<file path="src/rtl/register_file.sv">
// Multi-word register storage: one synchronous write port and two
// combinational read ports, with optional write bypass and zero register.
module register_file #(
  parameter int WIDTH      = 8,
  parameter int DEPTH      = 4,
  parameter int ADDR_WIDTH = $clog2(DEPTH),
  parameter bit BYPASS     = 1'b1,
  parameter bit ZERO_REG   = 1'b0
) (
  input  logic                  clock,
  input  logic                  reset,
  input  logic                  write_enable,
  input  logic [ADDR_WIDTH-1:0] write_address,
  input  logic [WIDTH-1:0]      write_data,
  input  logic [ADDR_WIDTH-1:0] read_address_a,
  output logic [WIDTH-1:0]      read_data_a,
  output logic                  valid_a,
  input  logic [ADDR_WIDTH-1:0] read_address_b,
  output logic [WIDTH-1:0]      read_data_b,
  output logic                  valid_b
);

  localparam logic [ADDR_WIDTH:0] LP_DEPTH =
    (ADDR_WIDTH+1)'(DEPTH);

  logic [WIDTH-1:0]      r_mem [DEPTH];
  logic [DEPTH-1:0]      r_valid;

  logic                  w_in_range;
  logic                  w_wr_ok;
  logic [ADDR_WIDTH-1:0] w_raddr  [2];
  logic [WIDTH-1:0]      w_rdata  [2];
  logic                  w_rvalid [2];

  assign w_in_range = {1'b0, write_address} < LP_DEPTH;

  // A write is dropped entirely when it targets a missing or
  // read-only register; bypass keys off the same qualified strobe.
  assign w_wr_ok = write_enable && w_in_range &&
                   !(ZERO_REG && (write_address == '0));

  always_ff @(posedge clock or posedge reset) begin
    if (reset) begin
      for (int i = 0; i < DEPTH; i++) begin
        r_mem[i] <= '0;
      end
      r_valid <= '0;
    end else if (w_wr_ok) begin
      for (int i = 0; i < DEPTH; i++) begin
        if (write_address == ADDR_WIDTH'(i)) begin
          r_mem[i]   <= write_data;
          r_valid[i] <= 1'b1;
        end
      end
    end
  end

  assign w_raddr[0] = read_address_a;
  assign w_raddr[1] = read_address_b;

  for (genvar p = 0; p < 2; p++) begin : g_rd
    always_comb begin
      w_rdata[p]  = '0;
      w_rvalid[p] = 1'b0;
      for (int i = 0; i < DEPTH; i++) begin
        if (w_raddr[p] == ADDR_WIDTH'(i)) begin
          w_rdata[p]  = r_mem[i];
          w_rvalid[p] = r_valid[i];
        end
      end
      if (BYPASS && !reset && w_wr_ok &&
          (write_address == w_raddr[p])) begin
        w_rdata[p]  = write_data;
        w_rvalid[p] = 1'b1;
      end
      if (ZERO_REG && (w_raddr[p] == '0)) begin
        w_rdata[p]  = '0;
        w_rvalid[p] = 1'b1;
      end
    end
  end

  assign read_data_a = w_rdata[0];
  assign valid_a     = w_rvalid[0];
  assign read_data_b = w_rdata[1];
  assign valid_b     = w_rvalid[1];

endmodule

</file>
<file path="config.mk">
export PLATFORM = asap7
export DESIGN_NAME = register_file
export DESIGN_NICKNAME = d
export VERILOG_FILES = /design/src/rtl/register_file.sv
export SDC_FILE = /design/constraint.sdc
export NUM_CORES = 1
export LEC_CHECK = 0
export BUFFER_PORTS_ARGS = -buffer_cell BUFx2_ASAP7_75t_R
export CAP_MARGIN = 20
export CORE_MARGIN = 1.5
export CORE_UTILIZATION = 52
export CORNER = TC
export CTS_CLUSTER_SIZE = 20
export DETAILED_ROUTE_END_ITERATION = 10
export GPL_TIMING_DRIVEN = 0
export PLACE_DENSITY = 0.81
export RECOVER_POWER = 25
export SLEW_MARGIN = 10
export SYNTH_ARGS = -nofsm -noshare
export SYNTH_HDL_FRONTEND = slang
export SYNTH_SLANG_ARGS = --single-unit
</file>
<file path="constraint.sdc">
# times in ps, capacitances in fF
create_clock -name clock -period 360 [get_ports clock]
set_clock_uncertainty 5 [all_clocks]
set_input_delay 72 -clock clock [delete_from_list [all_inputs] [get_ports clock]]
set_output_delay 72 -clock clock [all_outputs]
set_load 0.5 [all_outputs]
</file>
==> flow_summary_export.csv, run 1 <==
group,metric,value,unit
timing,period_share,97.54,%
pwr,p_sw_share,33.21,%
floorplan,ios,35,
synth,ys_warn_count,1,
timing,grt_setup_unrepaired,"no",
timing,drv_slew,0,
grt,grt_pass1_vias,2844,
pwr,power_frac_comb,36.7,%
drt,drc,0,
synth,synth.area.top_cells,"DFFASRHQNx1, OA211x2, NAND2x1",
floorplan,core.rowCount,31,
drt,drt_iter0_markers,105,
grt,grt_use_total,8.400,%
drt,first_pass_iters,4,
finish,area_growth_syn_to_layout,16.67,%
placement,gp_congestion,0.5974,
clock_tree,htreeDepth,2,
setup_path,cp.required,283,ps
synth,ys_ff_latch,36,
pwr,p_per_area,7376,nW/µm²
grt,globalRouteOverflowTotal,0,
finish,fillers,406,
synth,synth.avg_cell_area,0.1383,µm²
timing,slew_headroom,68.15,%
pwr,p_leak,29.79,nW
timing,tightest_slew,101.9,ps
setup_path,rr_startpoint,"r_mem[3]",
synth,ys_async_sr_fraction,100.0,%
setup_path,worst-setup-path-type,"input pin to output port",
floorplan,die_y,11.66,µm
setup_path,crit_top_cell,"BUFx2",
setup_path,r2r-end,"r_mem[3]",
pwr,power_frac_seq,42.4,%
synth,synth_area_leader_cell,"DFFASRHQNx1",
flow_run,maxCapViolCount,0,
finish,diodes,0,
clock_tree,cts_hold_buf,0,
drt,wl,943,µm
grt,grt_pass1_wl,1.467,mm
clock_tree,clock_path_buffers,2,
timing,setup-tns-final,0,ps
setup_path,critical_path_arrival,274,ps
timing,finalHoldViolCount,0,
drt,antenna_left,0,
synth,synth_top_area_share,34.99,%
setup_path,rrSetupSlack,217,ps
synth,synth_cell_types,24,
clock_tree,clk_pin_slew,32,ps
drt,num_vias,3126,
floorplan,core,72.32,µm²
timing,layout_setup_ws,8.866,ps
setup_path,path_buf_inv,4,
setup_path,path_cells,"BUFx2, INVx4, AND4x1, BUFx3, OA31x2, BUFx2",
finish,fin_util,62.92,%
placement,pre_cts_ws,-29.98,ps
pwr,power.total,0.3356,mW
setup_path,critPathMaxFanout,38,
placement,io_buffers,33,
timing,finalSetupViolCount,0,
floorplan,start_util,53.93,%
floorplan,fp.dieW,11.66,µm
setup_path,crit_family,"buffers and inverters",
timing,finalCriticalPeriod,351.1,ps
grt,grt_max_degree,39,
synth,syn_inst,282,
setup_path,cp_slowest_cell,"INVx4",
clock_tree,post-cts-setup-buffers,0,
setup_path,r2r_cells,2,
clock_tree,clock_sinks,36,
clock_tree,cts_buffers,5,
min_path,hold_class,"input pin to async pin",
clock_tree,root_buffer,"BUFx2",
setup_path,max_stage_delay,44,ps
synth,syn-cell-area,39.00,µm²
finish,final_nets,374,
pwr,p_sw,0.1115,mW
pwr,p_int,0.2241,mW
setup_path,startpoint_type,"input pin",
placement,dpl.hpwl,716.3,µm
floorplan,dieArea,136.0,µm²
timing,fmax,2848,MHz
setup_path,cp-end-kind,"output port",
finish,drive_gt1_share,42.02,%
synth,seq_area_frac_synth,34.99,%
drt,wl_per_cell,2.251,µm
pwr,peakVddDrop,2.205,mV
status,status,"finished, final reports clean",
clock_tree,cts_tree,"done",
drt,routed_via_density,7.461,
synth,synthFlopType,"DFFASRHQNx1",
pwr,p_clk_share,20.9,%
clock_tree,clock_latency,51,ps
## cells by family after synthesis
logic type             synth area share, %
AO/OA/AOI/OAI                        28.41
XOR/XNOR                             3.364
buffers and inverters                9.159
flip-flops                           34.99
other                               0.1121
AND/OR/NAND/NOR                      23.96
## layout make-up
type / instances / area [µm²] / share of cell area (%)
Tie cell: 36 / 1.575 / 3.460
Inverter: 32 / 1.443 / 3.172
Multi-Input combinational cell: 189 / 21.74 / 47.77
Sequential cell: 36 / 13.65 / 29.99
Clock buffer: 7 / 0.7144 / 1.570
Buffer: 24 / 2.172 / 4.774
Timing Repair Buffer: 33 / 2.406 / 5.287
Tap cell: 62 / 1.808 / 3.973
## worst register-to-register path, stage by stage, from the launching register on
cell         delay, ps
DFFASRHQNx1         79
NAND2x1             23
OA21x2              24
## layout by cell type (no fill, tap or decap), types with 4 or more instances in the layout
| cell type | instances |
|---|---|
| NAND2x1 | 46 |
| DFFASRHQNx1 | 36 |
| OA211x2 | 36 |
| OR5x1 | 16 |
| OR3x1 | 11 |
| BUFx3 | 5 |
| OA31x2 | 16 |
| AOI21x1 | 8 |
| OR4x1 | 8 |
| BUFx2 | 51 |
| TIEHIx1 | 36 |
| INVx1 | 31 |
| XOR2x2 | 4 |
| OA21x2 | 24 |
| AND4x1 | 10 |
## cells in the mapped netlist, types with 5 or more instances
library cell	instances
NAND2x1	46
DFFASRHQNx1	36
OA211x2	36
INVx1	32
OA21x2	24
OA31x2	16
OR5x1	16
BUFx2	13
OR3x1	11
AND4x1	10
AOI21x1	8
OR4x1	8
BUFx3	5
## how the worst max path moves through the flow
stage | endpoint | start | cells after the start
floorplan | read_data_a[0] | reset | 4
global placement | read_data_b[6] | reset | 6
detailed placement | read_data_a[6] | reset | 6
CTS | read_data_a[6] | reset | 6
global route | read_data_a[4] | reset | 6
finish | read_data_a[6] | reset | 6
## state kept, by name, indices dropped and copies added, names as in the netlist
name,cells
r_mem,32
r_valid,4
## routing by layer
metal | routed length (µm) | track usage [%] | vias to the layer above
M7 | 0 | 0 | -
M3 | 461 | 16.74 | 248
M4 | 120 | 2.468 | 26
M6 | 0 | 0 | 0
M1 | - | - | 1131
M2 | 340 | 19.87 | 1721
M5 | 21 | 1.698 | 0
## stage by stage
stage,cells,hold slack [ps],instance area [µm²]
after detailed placement,412,59.90,44.76
after global placement,412,59.03,44.76
after global routing,419,38.11,45.50
after floorplan,317,56.08,40.55
final,419,40.75,45.50
after CTS,419,41.39,45.50
## what timing repair did
action | 4_1_cts | 5_1_grt
hold endpoints to repair | 0 | 0
setup endpoints to repair | 18 | 0
resized for setup | 2 | 0
## power by group through the flow
stage / sequential (mW) / clock (mW) / combinational, mW
global route: 0.143 / 0.0739 / 0.128
CTS: 0.143 / 0.0702 / 0.123
detailed placement: 0.146 / 0 / 0.122
finish: 0.142 / 0.0700 / 0.123
global placement: 0.146 / 0 / 0.120
floorplan: 0.144 / 0 / 0.0940
(Power assumes the default switching activity.)
==> run 2: changes to the inputs <==
--- a/config.mk
+++ b/config.mk
@@ -5,15 +5,15 @@
 export SDC_FILE = /design/constraint.sdc
 export NUM_CORES = 1
 export LEC_CHECK = 0
-export BUFFER_PORTS_ARGS = -buffer_cell BUFx2_ASAP7_75t_R
 export CAP_MARGIN = 20
 export CORE_MARGIN = 1.5
 export CORE_UTILIZATION = 52
 export CORNER = TC
 export CTS_CLUSTER_SIZE = 20
 export DETAILED_ROUTE_END_ITERATION = 10
+export DONT_BUFFER_PORTS = 1
 export GPL_TIMING_DRIVEN = 0
-export PLACE_DENSITY = 0.81
+export PLACE_DENSITY = 0.76
 export RECOVER_POWER = 25
 export SLEW_MARGIN = 10
 export SYNTH_ARGS = -nofsm -noshare
==> run 2 against run 1 <==
- die area unchanged
- total power decreased by 4.9%
- critical path depth decreased by 2
- via count decreased by 3.0%
- combinational power decreased by 13%
- cell area decreased by 5.4%
- wire length decreased by 3.2%
- hold slack got worse by 26 ps
- clock power increased by 0.7%
==> flow_summary_export.csv, run 2 (same netlist as run 1, synthesis figures left out) <==
group,metric,value,unit
timing,grt_setup_unrepaired,"no",
floorplan,die_y,11.66,µm
floorplan,ios,35,
drt,num_vias,3032,
finish,final_nets,341,
timing,fmax,2953,MHz
clock_tree,post_cts_resized,0,
grt,grt.busiest_layer,"M2",
clock_tree,clock_sinks,36,
setup_path,max_stage_delay,67,ps
finish,top_regs,"r_mem: 32 flops, r_valid: 4 flops",
timing,layout_setup_ws,21.37,ps
grt,grt_pass1_wl,1.409,mm
grt,grtUsagem3,15.55,%
setup_path,cp-end-kind,"output port",
timing,finalHoldViolCount,0,
timing,whs,14.81,ps
floorplan,start_util,53.93,%
clock_tree,cts_buffers,5,
timing,drv_slew,0,
clock_tree,htreeDepth,2,
finish,area_growth_syn_to_layout,10.43,%
finish,diodes,0,
placement,pre_cts_ws,20.76,ps
clock_tree,cts_tree,"done",
flow_run,maxCapViolCount,0,
pwr,peakVddDrop,1.558,mV
setup_path,worst-setup-path-type,"input pin to output port",
grt,grt_pass1_vias,2715,
finish,regMostFlops,"r_mem",
finish,largest_reg_flops,32,
timing,finalCriticalPeriod,338.6,ps
timing,tightest_slew,163.3,ps
drt,wl_m2,315,µm
floorplan,dieArea,136.0,µm²
grt,globalRoutem2Util,18.87,%
grt,grt_use_total,8.152,%
grt,globalRouteOverflowTotal,0,
timing,slew_headroom,48.97,%
pwr,power.total,0.3193,mW
min_path,hold_class,"input pin to register",
floorplan,fp.dieW,11.66,µm
clock_tree,clock_latency,52,ps
timing,finalSetupViolCount,0,
status,status,"finished, final reports clean",
drt,drc,0,
drt,wl_m3,432,µm
timing,setup-tns-final,0,ps
clock_tree,clk_pin_slew,33,ps
drt,drt_iter0_markers,136,
finish,final_common_cell,"NAND2x1",
clock_tree,post-cts-setup-buffers,0,
grt,use_m4,3.732,%
drt,routed_via_density,7.855,
clock_tree,cts_hold_buf,0,
finish,final_cell_mix,"NAND2x1, OA211x2, DFFASRHQNx1, TIEHIx1, INVx1",
pwr,p_leak,27.42,nW
setup_path,critPathMaxFanout,38,
setup_path,cp.required,283,ps
grt,grt_max_degree,39,
timing,period_share,94.06,%
setup_path,critical_path_arrival,262,ps
placement,gp_congestion,0.5696,
finish,drive_gt1_share,36.11,%
drt,first_pass_iters,4,
drt,wl_per_cell,2.365,µm
setup_path,path_cells,"INVx2, AND4x1, BUFx3, OA31x2",
setup_path,cp_slowest_cell,"INVx2",
placement,io_buffers,0,
clock_tree,clock_path_buffers,2,
placement,dpl.hpwl,699.4,µm
pwr,p_per_area,7413,nW/µm²
clock_tree,root_buffer,"BUFx2",
floorplan,core,72.32,µm²
drt,antenna_left,0,
floorplan,core.rowCount,31,
drt,wl,913,µm
setup_path,startpoint_type,"input pin",
drt,wl_m4,146,µm
## run 2: changes by cell type in the layout (fill, tap and decap cells not counted), sizes merged
cell / before / now
BUF: 64 / 31
## run 2: final timing paths
check                               from             end  slack, ps  cells after the start
setup / recovery                   reset  read_data_a[2]         21                      4
hold / removal             write_data[4]        r_mem[4]         15                      1
setup reg to reg                r_mem[6]        r_mem[6]        218                      2
hold reg to reg               r_valid[2]      r_valid[2]         60                      1
max in group asynchronous          reset       r_mem[30]        287                      1
min in group asynchronous          reset        r_mem[7]         30                      1
## run 2: stage by stage
stage	instances	util [%]	cell area [µm²]
4_1_cts	386	59.56	43.07
5_1_grt	386	59.56	43.07
6_report	386	59.56	43.07
3_3_place_gp	379	58.57	42.35
3_5_place_dp	379	58.57	42.35
2_1_floorplan	317	-	40.55
## run 2: worst max-delay path, delay by kind of cell
| family | cells | cell delay (ps) |
|---|---|---|
| compound gates | 1 | 36 |
| simple gates | 1 | 51 |
| buf+inv | 2 | 97 |
## run 2: report_power, final
group          internal (mW)  switching (mW)
Sequential             0.127          0.0148
Combinational         0.0546          0.0519
Clock                 0.0327          0.0378
## run 2: layer usage
layer  part of all wire, %  vias up
M1                       -     1067
M2                      35     1650
M3                      47      293
M4                      16       22
M5                     2.0        0
M6                       0        0
M7                       0        -
## run 2: final cells by class
class                      instances  area (µm²)
buffer                            24       2.172
clock buffer                       7      0.7144
fill                             402       29.25
inverter                          32       1.414
multi-input combinational        189       21.74
sequential                        36       13.65
tap                               62       1.808
tie                               36       1.575
==> run 3: changes to the inputs <==
--- a/config.mk
+++ b/config.mk
@@ -13,7 +13,7 @@
 export DETAILED_ROUTE_END_ITERATION = 10
 export DONT_BUFFER_PORTS = 1
 export GPL_TIMING_DRIVEN = 0
-export PLACE_DENSITY = 0.76
+export PLACE_DENSITY = 0.74
 export RECOVER_POWER = 25
 export SLEW_MARGIN = 10
 export SYNTH_ARGS = -nofsm -noshare
==> constraint.sdc (replaced) <==
# times in ps, capacitances in fF
create_clock -name clock -period 400 [get_ports clock]
set_clock_uncertainty 5 [all_clocks]
set_input_delay 80 -clock clock [delete_from_list [all_inputs] [get_ports clock]]
set_output_delay 80 -clock clock [all_outputs]
set_load 0.5 [all_outputs]
==> run 3 against run 2 <==
- first-iteration DRC count shrank 24%
- critical path type unchanged
- wire length is 3.3% lower
- hold slack gained 0.85 ps
- register-to-register slack better by 38 ps
- clock power is 10% lower
- via count shrank 3.2%
- highest routed layer unchanged
- cell area increased by 0.54%
- die area unchanged
- largest cell class unchanged
==> flow_summary_export.csv, run 3 (same netlist as run 1, synthesis figures left out) <==
group,metric,value,unit
floorplan,core.rowCount,31,
finish,fin_util,59.88,%
setup_path,max_stage_delay,47,ps
drt,wl_per_cell,2.282,µm
drt,num_vias,2934,
clock_tree,cts_buffers,5,
setup_path,startpoint_type,"input pin",
clock_tree,clock_latency,52,ps
setup_path,cp-end-kind,"output port",
placement,dpl.hpwl,698.8,µm
grt,grt_max_degree,21,
placement,placed_area,42.59,µm²
floorplan,ios,35,
finish,regMostFlops,"r_mem",
timing,fmax,2858,MHz
finish,final_nets,342,
clock_tree,post_cts_resized,0,
clock_tree,post-cts-setup-buffers,0,
timing,slew_headroom,66.84,%
status,status,"finished, final reports clean",
finish,area_growth_syn_to_layout,11.03,%
finish,top_regs,"r_mem: 32 flops, r_valid: 4 flops",
finish,final-instance-count-excl-fill,387,
pwr,peakVddDrop,1.404,mV
drt,antenna_left,0,
clock_tree,clock_sinks,36,
timing,finalSetupViolCount,0,
placement,dpl.cell_count,380,
clock_tree,cts_tree,"done",
finish,final_cell_mix,"NAND2x1, OA211x2, DFFASRHQNx1, TIEHIx1, INVx1",
clock_tree,clk_pin_slew,32,ps
drt,drc,0,
flow_run,maxCapViolCount,0,
clock_tree,clock_path_buffers,2,
timing,setup-tns-final,0,ps
placement,io_buffers,0,
timing,finalCriticalPeriod,349.9,ps
finish,final_area,43.30,µm²
setup_path,critPathMaxFanout,20,
drt,drt_iter0_markers,104,
clock_tree,root_buffer,"BUFx2",
timing,grt_setup_unrepaired,"no",
drt,routed_via_density,7.581,
setup_path,cp_slowest_cell,"BUFx12",
floorplan,die_y,11.66,µm
floorplan,fp.dieW,11.66,µm
setup_path,path_buf_inv,3,
finish,fillers,404,
min_path,hold_class,"input pin to async pin",
timing,drv_slew,0,
timing,finalHoldViolCount,0,
grt,grt_use_total,7.849,%
grt,grt_pass1_vias,2623,
drt,first_pass_iters,3,
floorplan,start_util,53.93,%
finish,largest_reg_flops,32,
clock_tree,cts_hold_buf,0,
drt,wl,883,µm
clock_tree,htreeDepth,2,
placement,gp_congestion,0.5684,
finish,final_common_cell,"NAND2x1",
finish,drive_gt1_share,36.31,%
setup_path,crit_family,"buffers and inverters",
finish,diodes,0,
grt,globalRouteOverflowTotal,0,
setup_path,critical_path_arrival,265,ps
pwr,p_per_area,6632,nW/µm²
grt,grt_pass1_wl,1.349,mm
floorplan,dieArea,136.0,µm²
pwr,p_leak,27.78,nW
setup_path,worst-setup-path-type,"input pin to output port",
setup_path,cp.required,315,ps
timing,tightest_slew,106.1,ps
floorplan,core,72.32,µm²
setup_path,path_cells,"INVx2, BUFx12, AND4x1, BUFx3, OA31x2",
timing,period_share,87.49,%
[run 3: cell count changes in the layout (fill, tap and decap cells not counted), sizes merged]
cell / previous run / this run
BUF: 31 / 32
[run 3: layer usage]
metal  wire length [µm]  share of wire, %  vias up  global-route usage, %
M7                    0                 0        -                      0
M6                    0                 0        0                      0
M4                  121                14       14                  3.732
M3                  406                46      209                  14.72
M1                    -                 -     1068                      -
M5                   15               1.7        0                  1.455
M2                  339                38     1643                  18.48
[run 3: worst register-to-register path, delay by kind of cell (launching register included)]
kind,cells,stage delay (ps)
AO/OA/AOI/OAI,1,24
AND/OR/NAND/NOR,1,23
flip-flops,1,80
[run 3: final timing paths]
check,startpoint,end,slack (ps),depth (start not counted)
min in group clock,write_data[4],r_mem[4],24,1
max in group asynchronous,reset,r_mem[30],296,2
setup reg to reg,r_mem[5],r_mem[5],256,2
setup / recovery,reset,read_data_a[1],50,5
hold reg to reg,r_mem[14],r_mem[14],60,1
hold / removal,reset,r_mem[23],16,1
[run 3: per-stage QoR]
stage                     power (mW)  hold WS [ps]  setup WS, ps
final                         0.2872         15.66         50.05
after floorplan               0.2139         56.08         5.158
after global placement        0.2249         61.47        -35.55
after CTS                     0.2871         17.56         48.83
after global routing          0.2960         14.73         43.77
after detailed placement      0.2268         62.03         48.83
[run 3: final cells by class]
type | count | area (µm²) | share of cell area [%]
Tap cell | 62 | 1.808 | 4.175
Buffer | 24 | 2.172 | 5.017
Timing Repair Buffer | 1 | 0.2333 | 0.5387
Tie cell | 36 | 1.575 | 3.636
Multi-Input combinational cell | 189 | 21.74 | 50.20
Clock buffer | 7 | 0.7144 | 1.650
Sequential cell | 36 | 13.65 | 31.52
Inverter | 32 | 1.414 | 3.266
[run 3: report_power, final]
group | internal, mW | switching (mW) | leakage, nW
clock | 0.0294 | 0.0337 | 0.819
sequential | 0.115 | 0.0133 | 6.89
combinational | 0.0498 | 0.0463 | 20.1
total | 0.194 | 0.0933 | 27.8
